**config.mk**
```make
export PLATFORM = ihp-sg13g2
export DESIGN_NAME = id_ex_pipe_stage
export DESIGN_NICKNAME = d
export VERILOG_FILES = /design/src/rtl/id_ex_pipe_stage.sv
export SDC_FILE = /design/constraint.sdc
export NUM_CORES = 1
export LEC_CHECK = 0
export BUFFER_PORTS_ARGS = -buffer_cell sg13g2_buf_2
export CORE_MARGIN = 24
export CORE_UTILIZATION = 30
export CTS_CLUSTER_SIZE = 8
export DETAILED_ROUTE_END_ITERATION = 8
export PLACE_DENSITY = 0.56
export SETUP_SLACK_MARGIN = 0.15
export SYNTH_ARGS = -nofsm -noshare
export SYNTH_HDL_FRONTEND = slang
export SYNTH_SLANG_ARGS = --single-unit
export TNS_END_PERCENT = 10
```
**constraint.sdc**
```tcl
create_clock -name clk -period 1 [get_ports clk]
set_clock_uncertainty 0.1 [all_clocks]
set_input_delay 0.25 -clock clk [delete_from_list [all_inputs] [get_ports clk]]
set_output_delay 0.25 -clock clk [all_outputs]
set_load 0.01 [all_outputs]
```
**src/rtl/id_ex_pipe_stage.sv**
```systemverilog
`default_nettype none
// ============================================================================
// Module   : id_ex_pipe_stage
// Purpose  : ID->EX pipeline register with valid/ready handshake, 2-entry skid
//            buffer, flush and x0 write-suppression. Optional perf counters are
//            built when ID_EX_PIPE_PERF_EN is defined.
// Revision : 1.0
// ============================================================================
module id_ex_pipe_stage #(
    parameter int DATA_WIDTH    = 32,
    parameter int REGADDR_WIDTH = 5,
    parameter int CTRL_WIDTH    = 16,
    parameter int REGWR_BIT     = 0,
    parameter int CNT_WIDTH     = 16
) (
    input  logic                     clk,
    input  logic                     rst,
    input  logic                     flush,
    input  logic                     in_valid,
    output logic                     in_ready,
    input  logic [DATA_WIDTH-1:0]    imm_in,
    input  logic [DATA_WIDTH-1:0]    rs1_data_in,
    input  logic [DATA_WIDTH-1:0]    rs2_data_in,
    input  logic [REGADDR_WIDTH-1:0] rs1_addr_in,
    input  logic [REGADDR_WIDTH-1:0] rs2_addr_in,
    input  logic [REGADDR_WIDTH-1:0] rd_addr_in,
    input  logic [CTRL_WIDTH-1:0]    ctrl_in,
    output logic                     out_valid,
    input  logic                     out_ready,
    output logic [DATA_WIDTH-1:0]    imm_out,
    output logic [DATA_WIDTH-1:0]    rs1_data_out,
    output logic [DATA_WIDTH-1:0]    rs2_data_out,
    output logic [REGADDR_WIDTH-1:0] rs1_addr_out,
    output logic [REGADDR_WIDTH-1:0] rs2_addr_out,
    output logic [REGADDR_WIDTH-1:0] rd_addr_out,
    output logic [CTRL_WIDTH-1:0]    ctrl_out,
    output logic [CNT_WIDTH-1:0]     stall_cnt,
    output logic [CNT_WIDTH-1:0]     bubble_cnt
);

    localparam int c_BUNDLE_W = 3*DATA_WIDTH + 3*REGADDR_WIDTH + CTRL_WIDTH;

    logic [c_BUNDLE_W-1:0] r_main;
    logic [c_BUNDLE_W-1:0] r_skid;
    logic                  r_main_valid;
    logic                  r_skid_valid;
    logic                  r_in_ready;

    logic [CTRL_WIDTH-1:0] w_ctrl_in;
    logic [CTRL_WIDTH-1:0] w_main_ctrl;
    logic [c_BUNDLE_W-1:0] w_bundle;
    logic                  w_accept;
    logic                  w_consume;

    // A write to x0 is architecturally a no-op, so drop regs_write at capture.
    always_comb begin
        w_ctrl_in = ctrl_in;
        if (rd_addr_in == '0) begin
            w_ctrl_in[REGWR_BIT] = 1'b0;
        end
    end

    assign w_bundle  = {imm_in, rs1_data_in, rs2_data_in,
                        rs1_addr_in, rs2_addr_in, rd_addr_in, w_ctrl_in};
    assign w_accept  = in_valid && r_in_ready;
    assign w_consume = r_main_valid && out_ready;

    always_ff @(posedge clk or negedge rst) begin
        if (!rst) begin
            r_main       <= '0;
            r_skid       <= '0;
            r_main_valid <= 1'b0;
            r_skid_valid <= 1'b0;
            r_in_ready   <= 1'b1;
        end else if (flush) begin
            r_main_valid <= 1'b0;
            r_skid_valid <= 1'b0;
            r_in_ready   <= 1'b1;
        end else if (r_skid_valid) begin
            // in_ready is low here, so only draining is possible.
            if (w_consume) begin
                r_main       <= r_skid;
                r_skid_valid <= 1'b0;
                r_in_ready   <= 1'b1;
            end
        end else if (r_main_valid) begin
            if (w_accept && !w_consume) begin
                r_skid       <= w_bundle;
                r_skid_valid <= 1'b1;
                r_in_ready   <= 1'b0;
            end else if (w_accept) begin
                r_main <= w_bundle;
            end else if (w_consume) begin
                r_main_valid <= 1'b0;
            end
        end else if (w_accept) begin
            r_main       <= w_bundle;
            r_main_valid <= 1'b1;
        end
    end

    assign {imm_out, rs1_data_out, rs2_data_out,
            rs1_addr_out, rs2_addr_out, rd_addr_out, w_main_ctrl} = r_main;

    assign in_ready  = r_in_ready;
    assign out_valid = r_main_valid;
    assign ctrl_out  = r_main_valid ? w_main_ctrl : '0;

`ifdef ID_EX_PIPE_PERF_EN
    logic [CNT_WIDTH-1:0] r_stall_cnt;
    logic [CNT_WIDTH-1:0] r_bubble_cnt;

    always_ff @(posedge clk or negedge rst) begin
        if (!rst) begin
            r_stall_cnt  <= '0;
            r_bubble_cnt <= '0;
        end else begin
            if (r_main_valid && !out_ready && (r_stall_cnt != '1)) begin
                r_stall_cnt <= r_stall_cnt + 1'b1;
            end
            if (!r_main_valid && !flush && (r_bubble_cnt != '1)) begin
                r_bubble_cnt <= r_bubble_cnt + 1'b1;
            end
        end
    end

    assign stall_cnt  = r_stall_cnt;
    assign bubble_cnt = r_bubble_cnt;
`else
    assign stall_cnt  = '0;
    assign bubble_cnt = '0;
`endif

endmodule
`default_nettype wire

```
==> metrics.csv, run 1 <==
stage,metric,value,unit
synth,avgSynthCellArea,24.98,um^2
clocking,clk_pin_slew,0.03,ns
setup_path,worstPathMaxFanout,4,
sta,hold_viol_final,0,
placement,gp_routability_congestion,0.5592,
synth,ys.flop_type,dfrbpq_1,
synth,netlist.top_cell.by_area,dfrbpq_1,
sta,max-slew-margin-rel,0.9093,
synth,ys_ff_latch,257,
sta,tightest_slew,0.2273,ns
sta,setup_tns,-63.87,ns
floorplanning,dieArea,100600,um^2
setup_path,crit_path_end_kind,flip-flop,
synth,ys_warn_count,1,
placement,dp_slack,-0.3781,ns
detailed_routing,vias_per_cell,5.681,
power_and_ir_drop,p_leak,2867,nW
finish,final_cell_count_no_fill,1293,
global_route,grt_pass1_wl,65920,um
clocking,insertion_delay,0.32,ns
hold_path,hold_path.class,in -> reg,
setup_path,cpPeakStageDelay,0.21,ns
finish,synthToLayoutAreaGrowth,42.85,%
sta,rsz0062_at_grt,yes,
sta,whs,0.04260,ns
finish,diodes,0,
setup_path,cp_cell_sequence,"nor2b_2, or2_1, buf_1, buf_1, buf_1, buf_2, buf_2, buf_2, buf_2, buf_2, a21oi_2, a22oi_1",
detailed_routing,drt_iter0_markers,242,
outcome,outcome,"complete, but fails checks",
setup_path,cp-start-kind,flip-flop,
clocking,cts-buffers-inserted,42,
job,max-cap-violations,0,
global_route,grt_antenna_before_repair,0,
placement,port-buffer-count,260,
clocking,cts_tree,built,
power_and_ir_drop,peakVddDrop,11.80,mV
floorplanning,die_w,317.2,um
setup_path,rrSetupSlack,-0.33,ns
power_and_ir_drop,power,37.19,mW
synth,synth_top_area_frac,0.5793,
setup_path,cp_num_buf_inv,8,
synth,syn_inst,870,
placement,hpwl,35140,um
floorplanning,coreArea,71120,um^2
setup_path,cp.required,1.09,ns
setup_path,cp_slowest_cell,dfrbpq_2,
sta,setup_viol,273,
detailed_routing,dr.pass1.iters,4,
outcome,violations,setup timing,
sta,drv_fanout,0,
detailed_routing,postRouteWirelength,45900,um
synth,yosysSeqAreaShare,0.5793,
global_route,grt_pass1_vias,8430,
sta,timing.final.ws_setup,-0.3349,ns
clocking,clock_sinks,257,
floorplanning,rows,70,
placement,dpl-instance-area,25340,um^2
setup_path,crit_path_frequent_cell,buf_2,
detailed_routing,routedWlPerCell,35.50,um
synth,synth_area_leaders,"dfrbpq_1, mux2_1, buf_1",
detailed_routing,ant_nets,0,
floorplanning,nWellTaps,0,
global_route,grt_start_max_net_pins,9,
synth,yosysMostFrequentCell,mux2_1,
detailed_routing,drc,0,
sta,drv_slew,0,
synth,netlist_area,21730,um^2
global_route,overflow,0,
sta,period_share,1.335,
sta,finalCriticalPeriod,1.335,ns
floorplanning,start_util,0.3056,
synth,synthTopCellsByCount,"mux2_1, dfrbpq_1, buf_1",
setup_path,path_class,reg -> reg,
finish,final_cell_area,31040,um^2
finish,n_fill_cell,3944,
setup_path,crit_family,buffers and inverters,
clocking,h-tree-depth,3,
sta,fmax,749.1,MHz
floorplanning,fp.dieH,317.2,um
clocking,cts-root-buf,buf_8,
finish,nets,1418,
finish,post-route-util,0.4365,
clocking,clk_path_buf_depth,3,
detailed_routing,routed-via-count,7345,
power_and_ir_drop,powerDensity,1198,nW/um^2
synth,synth.distinct_cells,25,
finish,drive_gt1_frac,0.4331,
global_route,grt.total_usage,0.05759,
placement,placedCellCount,1145,
floorplanning,ioPinCount,293,
setup_path,critPathArrivalTime,1.42,ns
## layer usage
metal   routed length, um  global-route usage
Metal2              23290              0.1255
Metal4                 75                   0
Metal3              22530              0.1062
Metal5                  0                   0
## registers in the layout, indices dropped and copies added, names as in the netlist
| register | cells |
|---|---|
| r_skid | 127 |
| r_skid_valid | 1 |
| in_ready | 1 |
| r_main | 127 |
| out_valid | 1 |
## path summary, 6_finish.rpt
kind	start	end	cells after the start
min in group asynchronous	rst	r_main[28]$_DFFE_PN0P_	2
setup reg to reg	out_valid$_DFFE_PN0P_	r_main[0]$_DFFE_PN0P_	12
setup / recovery	out_valid$_DFFE_PN0P_	r_main[0]$_DFFE_PN0P_	12
hold reg to reg	r_skid[0]$_DFFE_PN0P_	r_skid[0]$_DFFE_PN0P_	2
max in group asynchronous	rst	r_skid[10]$_DFFE_PN0P_	5
hold / removal	imm_in[4]	r_skid[99]$_DFFE_PN0P_	2
## logic make-up after synthesis
group	share of synthesized area
other cells	0.0003339
simple gates	0.01486
mux	0.3156
flops	0.5793
buf+inv	0.08591
compound gates	0.004006
## power breakdown
part,internal (mW),switching (mW)
sequential,18.8,1.45
combinational,5.09,2.04
clock,6.59,3.24
total,30.5,6.73
## placed cells by master, fill, tap and decap left out, types with 3 or more instances in the layout
cell type and instances:
tielo 32, buf_1 41, nand2_1 3, a21oi_1 3
buf_4 15, o21ai_1 3, inv_1 4, dfrbpq_1 169
mux2_1 378, buf_2 218, dlygate4sd3_1 74, and2_1 15
dfrbpq_2 88, buf_8 159, buf_16 73
## area by class of cell
class | count | area, um^2 | share of cell area
multi-input cells | 420 | 7278 | 0.2344
flip-flops and latches | 257 | 12750 | 0.4107
inverters | 3 | 16.33 | 0.0005260
clock inverters | 1 | 5.443 | 0.0001753
repair buffers | 530 | 8691 | 0.2800
tie cells | 32 | 232.2 | 0.007481
clock buffers | 50 | 2072 | 0.06674
## worst reg2reg max path: stages, from the launching register on
cell and delay [ns]:
dfrbpq_2 0.21, nor2b_2 0.14, or2_1 0.10, buf_1 0.08, buf_1 0.06, buf_1 0.07, buf_2 0.08, buf_2 0.07
buf_2 0.06, buf_2 0.06, buf_2 0.07, a21oi_2 0.02, a22oi_1 0.09
## what timing repair did
action                     CTS  global route
setup buffers               16             7
resized for setup          135           127
hold buffers                49            25
setup endpoints to repair  407           386
pin swaps                    3             2
hold endpoints to repair    50            25
Note: power is estimated with default switching activity, not from simulation.
==> run 2, diff against run 1 <==
--- a/config.mk
+++ b/config.mk
@@ -15,4 +15,3 @@
 export SYNTH_ARGS = -nofsm -noshare
 export SYNTH_HDL_FRONTEND = slang
 export SYNTH_SLANG_ARGS = --single-unit
-export TNS_END_PERCENT = 10
==> run 2 against run 1 <==
The run still ends with setup timing unresolved. Clock power about the same. Largest power group unchanged. Count of clock-buffer cells in the layout unchanged. Flip-flop and latch count unchanged. Routed wire length increased by 2.4%. Sequential power about the same. Critical path type unchanged. Global-route usage grew 0.13 points. Critical path depth decreased by 4. First-iteration DRC count down 10%.
==> metrics.csv, run 2 (synthesis results as in run 1) <==
stage,metric,value,unit,change
sta,period_share,1.264,,-0.07079
sta,max-slew-margin-rel,0.9297,,+0.02033
clocking,h-tree-depth,3,,unchanged
setup_path,rrSetupSlack,-0.26,ns,+0.07 ns
placement,gp_routability_congestion,0.5490,,-1.8%
finish,synthToLayoutAreaGrowth,49.77,%,
setup_path,critPathArrivalTime,1.37,ns,-0.05 ns
clocking,cts_tree,built,,
job,max-cap-violations,0,,unchanged
detailed_routing,drt_iter0_markers,217,,-10%
sta,tightest_slew,0.1763,ns,-0.05096 ns
clocking,clk_pin_slew,0.03,ns,about the same
clocking,cts-buffers-inserted,42,,unchanged
finish,post-route-util,0.4576,,+0.02115
global_route,grt_pass1_vias,8830,,+4.7%
setup_path,crit_path_end_kind,flip-flop,,
finish,diodes,0,,unchanged
detailed_routing,postRouteWirelength,46990,um,+2.4%
floorplanning,nWellTaps,0,,unchanged
power_and_ir_drop,peakVddDrop,21.08,mV,+79%
detailed_routing,vias_per_cell,5.527,,-2.7%
floorplanning,fp.dieH,317.2,um,unchanged
placement,hpwl,34700,um,-1.3%
setup_path,cp-start-kind,flip-flop,,
power_and_ir_drop,powerDensity,1161,nW/um^2,-3.1%
finish,reg_top3,"r_main (127), r_skid (127)",,
clocking,insertion_delay,0.32,ns,about the same
floorplanning,ioPinCount,293,,unchanged
finish,final_cell_mix,"mux2_1, buf_2, dfrbpq_1, buf_8, buf_1",,
sta,drv_fanout,0,,unchanged
hold_path,hold_path.class,in -> reg,,
placement,port-buffer-count,260,,unchanged
outcome,outcome,"complete, but fails checks",,
finish,drive_gt1_frac,0.3792,,-0.05391
floorplanning,dieArea,100600,um^2,unchanged
floorplanning,coreArea,71120,um^2,unchanged
floorplanning,rows,70,,unchanged
sta,drv_slew,0,,unchanged
outcome,violations,setup timing,,
floorplanning,start_util,0.3056,,unchanged
detailed_routing,dr.pass1.iters,4,,unchanged
setup_path,reg2regPathDepth,8,,-4
floorplanning,die_w,317.2,um,unchanged
power_and_ir_drop,p_leak,2811,nW,-1.9%
setup_path,worstPathMaxFanout,8,,+4
sta,setup_viol,272,,-0.37%
detailed_routing,drc,0,,unchanged
detailed_routing,routedWlPerCell,33.49,um,-5.7%
clocking,cts-root-buf,buf_8,,
finish,nets,1528,,+7.8%
global_route,overflow,0,,unchanged
finish,final_common_cell,mux2_1,,
detailed_routing,routed-via-count,7754,,+5.6%
clocking,clock_sinks,257,,unchanged
sta,finalCriticalPeriod,1.264,ns,-0.07079 ns
global_route,grt_antenna_before_repair,0,,unchanged
global_route,grt_pass1_wl,68120,um,+3.3%
sta,rsz0062_at_grt,yes,,
global_route,grt.total_usage,0.05892,,+0.001325
sta,setup_tns,-55.98,ns,+7.896 ns
placement,dp_slack,-0.4955,ns,-0.1174 ns
sta,fmax,791.1,MHz,+5.6%
global_route,grt_start_max_net_pins,9,,unchanged
detailed_routing,ant_nets,0,,unchanged
hold_path,whs_path_depth,2,,unchanged
setup_path,cp.required,1.10,ns,about the same
sta,hold_viol_final,0,,unchanged
clocking,clk_path_buf_depth,3,,unchanged
sta,timing.final.ws_setup,-0.2641,ns,+0.07080 ns
setup_path,path_class,reg -> reg,,
## run 2: metal layers
layer	GRT usage	wire, um	share of wire	vias to the layer above
Metal1	-	-	-	4158
Metal2	0.1338	24560	0.52	3574
Metal3	0.1044	22310	0.47	22
Metal4	0	126	0.0027	0
Metal5	0	0	0	-
## run 2: worst max-delay path: stages (launching register included)
cell and delay (ns):
dfrbpq_2 0.21, nor2b_2 0.10, or2_1 0.11, a21o_2 0.17
buf_16 0.10, buf_16 0.08, buf_16 0.07, buf_16 0.07
mux2_1 0.13
## run 2: final timing paths
check,to,start
worst max-delay path,r_main[41]$_DFFE_PN0P_,out_valid$_DFFE_PN0P_
worst min-delay path,r_skid[103]$_DFFE_PN0P_,imm_in[8]
worst max register to register,r_main[41]$_DFFE_PN0P_,out_valid$_DFFE_PN0P_
worst min register to register,r_skid[0]$_DFFE_PN0P_,r_skid[0]$_DFFE_PN0P_
max in group asynchronous,r_main[77]$_DFFE_PN0P_,rst
min in group asynchronous,r_main[122]$_DFFE_PN0P_,rst
## run 2: metrics by stage
stage / std cells / hold slack (ns) / cell area, um^2 / total power, mW
final: 1403 / 0.04421 / 32550 / 37.78
after global routing: 1403 / -0.001722 / 32550 / 39.12
after CTS: 1346 / 0.0006854 / 31390 / 37.12
after detailed placement: 1132 / 0.1837 / 25160 / 25.31
after global placement: 1131 / 0.1762 / 25150 / 25.24
after floorplan: 901 / 0.1612 / 22290 / 23.08
## run 2: timing repair
| item | 4_1_cts | 5_1_grt |
|---|---|---|
| pin swaps | 5 | 3 |
| resized for setup | 219 | 60 |
| setup buffers | 99 | 29 |
| hold buffers | 64 | 28 |
| endpoints found under the hold margin | 64 | 28 |
| setup endpoints to repair | 386 | 386 |
## run 2: cell type report
class | instances | area, um^2
fill | 3790 | 38580
sequential | 257 | 12710
multi-input combinational | 420 | 7283
tie | 32 | 232.2
timing repair buffer | 640 | 10230
inverter | 3 | 16.33
clock inverter | 1 | 5.443
clock buffer | 50 | 2072
## run 2: report_power, final
group          internal [mW]  switching (mW)
Sequential              18.7            1.34
Combinational           5.48            2.38
Clock                   6.59            3.27
